===== src/rtl/pr_rm_sequencer.sv =====
// Partial-reconfiguration swap sequencer: decouple, ICAP load, RM reset hold, recouple.
// Optional LOAD watchdog enabled by defining PR_SEQ_TIMEOUT_EN.
module pr_rm_sequencer #(
  parameter int         QUIESCE_CYCLES  = 8,
  parameter int         RST_HOLD_CYCLES = 16,
  parameter int         TIMEOUT_CYCLES  = 1048576,
  parameter logic [1:0] INIT_ID         = 2'd0
) (
  input  logic       clk,
  input  logic       rst,
  input  logic       req_valid,
  input  logic [1:0] req_id,
  output logic       req_ready,
  output logic       icap_start,
  output logic [1:0] icap_id,
  input  logic       icap_done,
  input  logic       icap_err,
  output logic       decouple,
  output logic       rm_rst,
  output logic [1:0] active_id,
  output logic       active_valid,
  output logic       done,
  output logic       err,
  input  logic       err_clr
);

  typedef enum logic [2:0] {
    S_IDLE,
    S_QUIESCE,
    S_LOAD,
    S_RST_HOLD,
    S_RECOUPLE,
    S_ERROR
  } state_t;

  localparam logic [7:0] QUIESCE_LAST  = 8'(QUIESCE_CYCLES - 1);
  localparam logic [7:0] RST_HOLD_LAST = 8'(RST_HOLD_CYCLES - 1);

  state_t     state;
  state_t     next_state;
  logic [7:0] cnt;
  logic [1:0] target;
  logic       accept;
  logic       entering;

`ifdef PR_SEQ_TIMEOUT_EN
  localparam logic [31:0] TIMEOUT_LAST = 32'(TIMEOUT_CYCLES - 1);
  logic [31:0] tcnt;
`else
  // Parameter kept so both builds share one instantiation signature.
  logic unused_timeout;
  assign unused_timeout = ^TIMEOUT_CYCLES;
`endif

  assign req_ready = (state == S_IDLE) && !rst;
  assign accept    = req_valid && req_ready;
  assign entering  = (next_state != state);
  assign icap_id   = target;

  always_ff @(posedge clk) begin
    if (rst) begin
      state <= S_IDLE;
    end else begin
      state <= next_state;
    end
  end

  always_comb begin
    next_state = state;
    case (state)
      S_IDLE: begin
        if (accept && !(active_valid && (req_id == active_id))) begin
          next_state = S_QUIESCE;
        end
      end
      S_QUIESCE: begin
        if (cnt == QUIESCE_LAST) next_state = S_LOAD;
      end
      S_LOAD: begin
        // A completion on the last watchdog cycle still wins over the timeout.
        if (icap_done) begin
          next_state = icap_err ? S_ERROR : S_RST_HOLD;
        end
`ifdef PR_SEQ_TIMEOUT_EN
        else if (tcnt == TIMEOUT_LAST) begin
          next_state = S_ERROR;
        end
`endif
      end
      S_RST_HOLD: begin
        if (cnt == RST_HOLD_LAST) next_state = S_RECOUPLE;
      end
      S_RECOUPLE: next_state = S_IDLE;
      S_ERROR: begin
        if (err_clr) next_state = S_IDLE;
      end
      default: next_state = S_IDLE;
    endcase
  end

  always_ff @(posedge clk) begin
    if (rst) begin
      cnt <= 8'd0;
    end else if (entering) begin
      cnt <= 8'd0;
    end else if ((state == S_QUIESCE) || (state == S_RST_HOLD)) begin
      cnt <= cnt + 8'd1;
    end
  end

`ifdef PR_SEQ_TIMEOUT_EN
  always_ff @(posedge clk) begin
    if (rst) begin
      tcnt <= 32'd0;
    end else if (entering) begin
      tcnt <= 32'd0;
    end else if (state == S_LOAD) begin
      tcnt <= tcnt + 32'd1;
    end
  end
`endif

  // Outputs are registered from the next state so they line up with the state they describe.
  always_ff @(posedge clk) begin
    if (rst) begin
      target       <= 2'd0;
      decouple     <= 1'b0;
      rm_rst       <= 1'b1;
      icap_start   <= 1'b0;
      done         <= 1'b0;
      err          <= 1'b0;
      active_id    <= INIT_ID;
      active_valid <= 1'b1;
    end else begin
      if (accept) target <= req_id;
      decouple   <= (next_state == S_QUIESCE) || (next_state == S_LOAD) ||
                    (next_state == S_RST_HOLD) || (next_state == S_ERROR);
      // Leaving ERROR keeps the partition in reset for one extra IDLE cycle.
      rm_rst     <= (next_state == S_RST_HOLD) || (next_state == S_ERROR) ||
                    (state == S_ERROR);
      icap_start <= (next_state == S_LOAD) && (state != S_LOAD);
      done       <= (accept && (next_state == S_IDLE)) || (next_state == S_RECOUPLE);
      err        <= (next_state == S_ERROR);
      if ((next_state == S_LOAD) && (state != S_LOAD)) begin
        active_valid <= 1'b0;
      end
      if (next_state == S_RECOUPLE) begin
        active_id    <= target;
        active_valid <= 1'b1;
      end
    end
  end

endmodule


===== config.mk =====
export PLATFORM = asap7
export DESIGN_NAME = pr_rm_sequencer
export DESIGN_NICKNAME = d
export VERILOG_FILES = /design/src/rtl/pr_rm_sequencer.sv
export SDC_FILE = /design/constraint.sdc
export NUM_CORES = 1
export LEC_CHECK = 0
export BUFFER_PORTS_ARGS = -buffer_cell BUFx4_ASAP7_75t_R
export CORE_UTILIZATION = 50
export CORNER = TC
export DETAILED_ROUTE_END_ITERATION = 16
export PLACE_DENSITY = 0.76
export SKIP_CTS_REPAIR_TIMING = 1
export SYNTH_ARGS = -nofsm -noshare
export SYNTH_HDL_FRONTEND = slang
export SYNTH_SLANG_ARGS = --single-unit

===== constraint.sdc =====
# times in ps, capacitances in fF
create_clock -name clk -period 320 [get_ports clk]
set_input_delay 64 -clock clk [delete_from_list [all_inputs] [get_ports clk]]
set_output_delay 64 -clock clk [all_outputs]
set_load 10 [all_outputs]

# == Word-level counts from Yosys, hierarchy flattened ==
# Cells that the tools add are included.
# op_classes
add_sub_neg,1
n_eq_ne,14
n_mux,7
n_reduce_logical,19
# op_table
operator,n
3-bit two-way mux,6
3-bit one-hot mux with 5 select lines,1
3-bit by 2-bit == test with 1-bit output (second input constant),4
3-bit == test (second input constant),3
8-bit by 1-bit adder with 8-bit output (second input constant),1
8-bit by 3-bit == test with 1-bit output (second input constant),1
8-bit by 4-bit == test with 1-bit output (second input constant),1
1-bit logical OR,7
3-bit by 1-bit == test with 1-bit output (second input constant),2
1-bit logical AND,6
3-bit zero test,2
2-bit OR reduction,2
3-bit by 2-bit != test with 1-bit output (second input constant),1
3-bit != test,1
2-bit == test,1
1-bit zero test,2
# word_totals
ff_bits,21
in_bits,8
out_inout_bits,11

# == Longest topological paths before layout ==
# Gate-level depths: netlist of the first run.
# logic_depth
depth_word,10
mapped_depth,6
ltp_nobuf,5

# == Worst setup path before layout of the first run ==
# Ideal clock, no wire load.
# synth_timing
path_kind,register to register
from,register cnt[3]
to,register cnt[6]
setup_ps,20.5
arrival_ps,262.3
t_required_ps,299.5
setup_slack_ps,37.3
stages_incl_launch_ff,6
n_path_buf,0
path_cell_list,DFFHQNx1 OR2x2 OR5x1 AOI221x1 OR2x2 AND4x2
# synth_between
elab_chain_cells,5
elab_cells_between_ends,8
classes_between,1 x add/sub; 3 x eq/ne; 3 x mux; 1 x reduce/logical
# synth_rtl
item,line,source
from (decl),41,logic [7:0] cnt;
from (signal assigned),107,cnt <= cnt + 8'd1;
8-bit by 4-bit == test with 1-bit output or 8-bit by 3-bit == test with 1-bit output (tied branches),"91, 77",
"3-bit two-way mux, on equally long branches","91, 77",
3-bit one-hot mux with 5 select lines,70,case (state)
3-bit != test,57,assign entering = (next_state != state);
2-bit OR reduction (no source line),-,
# Parallel ways exist; a longest one is shown, timed or not.
# A chain may end at the register's enable or synchronous reset.

# == Worst setup path in the final report of the first run ==
# Same ends and word-level chain as after synthesis.

==> results.py, run 1 <==
metrics = {
    "pwr": {
        "power.leakage_nw": 18.6,
        "comb_power_share_pct": 15.9,
        "seqPwrFrac_pct": 53.0,
        "vdd_drop_max_mv": 4.51,
        "p_int_mw": 0.113,
        "p_clk_share_pct": 31.1,
        "sw_frac_of_total_pct": 26.0,
        "power_density_nw_per_um2": 7950,
        "p_sw_mw": 0.0396,
    },
    "worst_setup_path": {
        "cp_data_required_time_ps": 361,
        "crit_arrival_ps": 342,
        "worstPathMaxFanout": 10,
        "reg2reg_slack_ps": 19,
        "rr_worst_depth": 5,
        "r2r-start": "cnt[3]$_SDFFE_PP0P_",
        "worstSetupEndpoint": "cnt[6]$_SDFFE_PP0P_",
        "r2r-end": "cnt[6]$_SDFFE_PP0P_",
        "start_kind": "flop",
        "end_kind": "flop",
        "cp-startpoint": "cnt[3]$_SDFFE_PP0P_",
        "path_class": "reg -> reg",
    },
    "global_routing": {
        "grt_use_total_pct": 6.13,
        "grt_max_degree": 13,
        "gr-usage-m2_pct": 13.6,
        "use_m3_pct": 12.3,
        "grt_overflow_total": 0,
        "grt-busiest-layer": "M2",
        "grt_pass1_wl_um": 463,
        "use_m4_pct": 1.50,
        "grt_pass1_vias": 1082,
    },
    "detailed_routing": {
        "via_per_inst": 6.23,
        "vias": 1133,
        "dr.pass1.iters": 2,
        "drc": 0,
        "routed_wl_um": 278,
        "drtIter0Drc": 24,
        "avgRoutedWirePerCell_um": 1.53,
        "ant_nets": 0,
    },
    "cells_and_area": {
        "final_cells": 182,
        "fin_nets": 151,
        "drive_gt1_share_pct": 45.8,
        "areaGrowthSynthToFinish_pct": 23.5,
        "insertedDiodeCount": 0,
        "nFillCells": 165,
    },
    "clocking": {
        "root_buffer": "BUFx2",
        "clock_latency_ps": 48,
        "tritoncts": "built",
        "cts_buffers": 3,
        "htreeDepth": 1,
        "clock_path_buffers": 2,
        "cts.clk_slew.worst_paths_ps": 38,
        "clock-sinks": 21,
    },
    "flow_run": {
        "drv_cap": 0,
    },
    "logic_synthesis": {
        "ys_ff_latch": 21,
        "ys.warnings.count": 1,
        "netlist_instances": 118,
        "yosys.area.top_type_share_pct": 39.4,
        "synth.avg_cell_area_um2": 0.132,
        "ys_seq_area_share_pct": 39.4,
        "synth_top_area_cell": "DFFHQNx1",
        "synth.distinct_cells": 26,
        "synth_nets": 126,
        "synth.area.top_cells": "DFFHQNx1 (39%), OA211x2 (8.3%), INVx1 (5.3%), XNOR2x2 (5.2%), OR3x1 (4.5%)",
        "syn-cell-area_um2": 15.5,
    },
    "die": {
        "num_rows": 20,
        "die-height_um": 7.58,
        "die_x_um": 7.58,
        "ios": 19,
        "initial_core_util_pct": 52.3,
        "die_area_um2": 57.4,
        "core_area_um2": 29.7,
    },
    "placement": {
        "port_buffers": 18,
        "dp.cells": 178,
        "routabilityCongestion": 0.464,
        "dp_hpwl_um": 218,
    },
    "timing": {
        "setup_viol_count_final": 0,
        "skew_ps": 4.53,
        "worstMarginPinSlew_ps": 110,
        "fin_crit_sh_pct": 94.2,
        "finalHoldViolCount": 0,
        "report.final.slew_viol_count": 0,
        "relSlewSlack_pct": 65.7,
        "tns_ps": 0,
        "post-route-min-period_ps": 301,
        "fmax_ghz": 3.32,
        "rsz0062_at_grt": "no",
    },
    "outcome": {
        "status": "completed",
    },
    "worst_hold_path": {
        "hold_path_class": "in -> reg",
    },
}
## worst min-delay path by stage
stage / from / to / slack (ps) / cells after the start
after floorplan: cnt[6]$_SDFFE_PP0P_ / cnt[6]$_SDFFE_PP0P_ / 71 / 2
after global placement: cnt[6]$_SDFFE_PP0P_ / cnt[6]$_SDFFE_PP0P_ / 74 / 2
after detailed placement: cnt[6]$_SDFFE_PP0P_ / cnt[6]$_SDFFE_PP0P_ / 75 / 2
after CTS: req_id[0] / icap_id[0]$_SDFFE_PP0P_ / 42 / 2
after global routing: req_id[0] / icap_id[0]$_SDFFE_PP0P_ / 38 / 2
final: req_id[0] / icap_id[0]$_SDFFE_PP0P_ / 41 / 2
## cell usage in the layout (no fill, tap or decap), types with 4 or more instances in the layout
master    count
XNOR2x2       5
BUFx4        18
NAND2x1       4
AND3x1        4
OA211x2      11
OR2x2         5
BUFx3         5
AND2x2        7
OR3x1         8
INVx1        19
XOR2x2        4
AND5x1        5
DFFHQNx1     21
## sequential cells by signal, summed over array words and instances (netlist names)
register and count:
icap_start 1, active_valid 1, cnt 8, err 1, active_id 2, icap_id 2
decouple 1, rm_rst 1, done 1, state 3
## Yosys cell counts (all sizes together)
library cell / instances
DFFHQN: 21
INV: 19
OA211: 11
OR3: 8
AND2: 7
AND5: 5
OR2: 5
XNOR2: 5
AND3: 4
NAND2: 4
XOR2: 4
AND4: 3
AO21: 3
BUF: 3
OA21: 3
OAI21: 2
OR4: 2
OR5: 2
AO221: 1
AOI211: 1
AOI21: 1
AOI221: 1
NAND3: 1
NOR2: 1
OA22: 1
## power by group through the flow
stage               sequential (mW)  combinational [mW]  clock, mW
floorplan                    0.0841              0.0167          0
global placement             0.0843              0.0242          0
detailed placement           0.0843              0.0243          0
CTS                          0.0808              0.0244     0.0471
global route                 0.0809              0.0253     0.0497
finish                       0.0807              0.0243     0.0474
## stage by stage
step | total power, mW | area [um^2] | setup slack, ps | hold WS [ps] | util [%]
final | 0.152 | 19.2 | 18.5 | 40.8 | 64.5
after floorplan | 0.101 | 15.5 | 37.3 | 71.4 | -
after detailed placement | 0.109 | 18.8 | 17.8 | 74.8 | 63.1
after CTS | 0.152 | 19.2 | 18.5 | 41.5 | 64.5
after global placement | 0.108 | 18.8 | 22.5 | 73.8 | 63.1
after global routing | 0.156 | 19.2 | 10.2 | 37.8 | 64.5
## metal layers
layer / routed length (um) / vias up
M7: 0 / -
M3: 137 / 51
M2: 109 / 599
M5: 11 / 0
M1: - / 464
M4: 18 / 19
M6: 0 / 0
## logic make-up after synthesis
family | after synthesis | share of synthesized area, %
AND/OR/NAND/NOR | 42 | 26.0
AO/OA/AOI/OAI | 24 | 18.6
buffers and inverters | 22 | 6.75
flip-flops | 21 | 39.4
XOR/XNOR | 9 | 9.29
## final cells by class
class                           count  area [um^2]  area share [%]
Sequential cell                    21         6.12            31.9
Tap cell                           40         1.17            6.08
Clock buffer                        4        0.423            2.20
Multi-Input combinational cell     75         8.37            43.6
Timing Repair Buffer               23         2.27            11.9
Inverter                           19        0.831            4.33
## critical path, stage by stage, from the launching register on
cell,delay (ps)
DFFHQNx1,75
OR2x2,32
OR5x1,54
AOI221x1,58
OR2x2,38
AND4x2,34
Power figures use the tool's default switching activity.
==> run 2: changes to the inputs <==
==> constraint.sdc (replaced) <==
# times in ps, capacitances in fF
create_clock -name clk -period 320 [get_ports clk]
set_input_delay 16 -clock clk [delete_from_list [all_inputs] [get_ports clk]]
set_output_delay 16 -clock clk [all_outputs]
set_load 10 [all_outputs]
==> results.py, run 2 (same netlist as run 1, synthesis figures left out) <==
metrics = {
    "detailed_routing": {
        "drtIter0Drc": 45,
        "avgRoutedWirePerCell_um": 1.59,
        "dr.pass1.iters": 4,
        "routed_wl_um": 296,
        "top_layer_used": "M5",
        "wl_m2_um": 104,
        "via_per_inst": 6.31,
        "wl_m4_um": 25,
        "drc": 0,
        "vias": 1174,
        "wl_m3_um": 150,
        "ant_nets": 0,
    },
    "worst_setup_path": {
        "rr_worst_depth": 5,
        "cp_data_required_time_ps": 357,
        "r2r-start": "cnt[3]$_SDFFE_PP0P_",
        "start_kind": "flop",
        "r2r-end": "cnt[6]$_SDFFE_PP0P_",
        "cp-startpoint": "cnt[3]$_SDFFE_PP0P_",
        "reg2reg_slack_ps": 32,
        "path_class": "reg -> reg",
        "worstSetupEndpoint": "cnt[6]$_SDFFE_PP0P_",
        "crit_arrival_ps": 325,
        "end_kind": "flop",
        "worstPathMaxFanout": 6,
    },
    "timing": {
        "report.final.slew_viol_count": 0,
        "worstMarginPinSlew_ps": 77.7,
        "relSlewSlack_pct": 75.7,
        "finalHoldViolCount": 0,
        "rsz0062_at_grt": "no",
        "fmax_ghz": 3.47,
        "tns_ps": 0,
        "fin_crit_sh_pct": 90.0,
        "post-route-min-period_ps": 288,
        "setup_viol_count_final": 0,
        "skew_ps": 4.11,
        "timing.final.ws_setup_ps": 31.8,
    },
    "clocking": {
        "clock_path_buffers": 2,
        "clock-sinks": 21,
        "htreeDepth": 1,
        "tritoncts": "built",
        "root_buffer": "BUFx2",
        "cts.clk_slew.worst_paths_ps": 38,
        "clock_latency_ps": 49,
        "cts_buffers": 3,
    },
    "placement": {
        "port_buffers": 18,
        "place_area_um2": 18.9,
        "dp_slack_ps": 34.6,
        "dp_hpwl_um": 236,
        "routabilityCongestion": 0.476,
    },
    "cells_and_area": {
        "final_cell_area_um2": 19.5,
        "fin_nets": 155,
        "fin_util_pct": 65.5,
        "top_regs": "cnt (8), state (3)",
        "top_register": "cnt",
        "drive_gt1_share_pct": 47.3,
        "insertedDiodeCount": 0,
        "final_cell_mix": "DFFHQNx1 (21), INVx1 (19), BUFx4 (18)",
        "final_common_cell": "DFFHQNx1",
        "areaGrowthSynthToFinish_pct": 25.4,
        "largest_reg_flops": 8,
    },
    "pwr": {
        "power.leakage_nw": 18.9,
        "sw_frac_of_total_pct": 26.2,
        "p_clk_share_pct": 31.1,
        "seqPwrFrac_pct": 52.7,
        "p_int_mw": 0.113,
        "p_sw_mw": 0.0402,
        "power_density_nw_per_um2": 7890,
        "comb_power_share_pct": 16.2,
        "vdd_drop_max_mv": 4.99,
    },
    "worst_hold_path": {
        "hold_path_class": "in -> reg",
    },
    "global_routing": {
        "grt_pass1_vias": 1116,
        "grt_pass1_wl_um": 499,
        "grt_overflow_total": 0,
        "grt_max_degree": 13,
        "grt_use_total_pct": 6.67,
    },
    "die": {
        "ios": 19,
        "num_rows": 20,
        "die_area_um2": 57.4,
        "die-height_um": 7.58,
        "initial_core_util_pct": 52.3,
        "die_x_um": 7.58,
        "core_area_um2": 29.7,
    },
    "outcome": {
        "status": "completed",
    },
    "flow_run": {
        "drv_cap": 0,
    },
}
## run 2: power groups by stage
stage                     Combinational [mW]  Clock [mW]  Sequential [mW]
after floorplan                       0.0167           0           0.0841
after global placement                0.0241           0           0.0845
after detailed placement              0.0243           0           0.0845
after CTS                             0.0244      0.0479           0.0810
after global routing                  0.0257      0.0501           0.0811
final                                 0.0249      0.0478           0.0810
## run 2: metal layers
layer  global-route usage (%)  vias to the layer above
M2                       14.2                      616
M1                          -                      472
M7                          0                        -
M3                       13.6                       70
M5                       2.84                        0
M4                       1.85                       16
M6                          0                        0
## run 2: worst min path at each step
stage / from / end / cells after the start
5_1_grt: req_id[0] / icap_id[0]$_SDFFE_PP0P_ / 3
4_1_cts: req_id[0] / icap_id[0]$_SDFFE_PP0P_ / 2
6_report: req_id[0] / icap_id[0]$_SDFFE_PP0P_ / 3
3_5_place_dp: req_id[0] / icap_id[0]$_SDFFE_PP0P_ / 2
3_3_place_gp: req_id[0] / icap_id[0]$_SDFFE_PP0P_ / 2
2_1_floorplan: req_id[0] / icap_id[0]$_SDFFE_PP0P_ / 1
## run 2: critical path: stages, from the launching register on
cell      delay [ps]
DFFHQNx1          75
OR2x2             33
OR5x1             54
AOI221x1          44
OR2x2             34
AND4x2            34
## run 2: area by class of cell
| class | count | area, um^2 |
|---|---|---|
| Fill cell | 163 | 10.2 |
| Multi-Input combinational cell | 75 | 8.37 |
| Sequential cell | 21 | 6.12 |
| Timing Repair Buffer | 27 | 2.58 |
| Tap cell | 40 | 1.17 |
| Inverter | 19 | 0.831 |
| Clock buffer | 4 | 0.423 |
## run 2: stage by stage
stage	total power, mW	instances	hold slack (ps)
final	0.154	186	9.02
after floorplan	0.101	118	24.2
after global placement	0.109	179	50.3
after detailed placement	0.109	179	51.0
after CTS	0.153	183	-8.64
after global routing	0.157	186	7.47
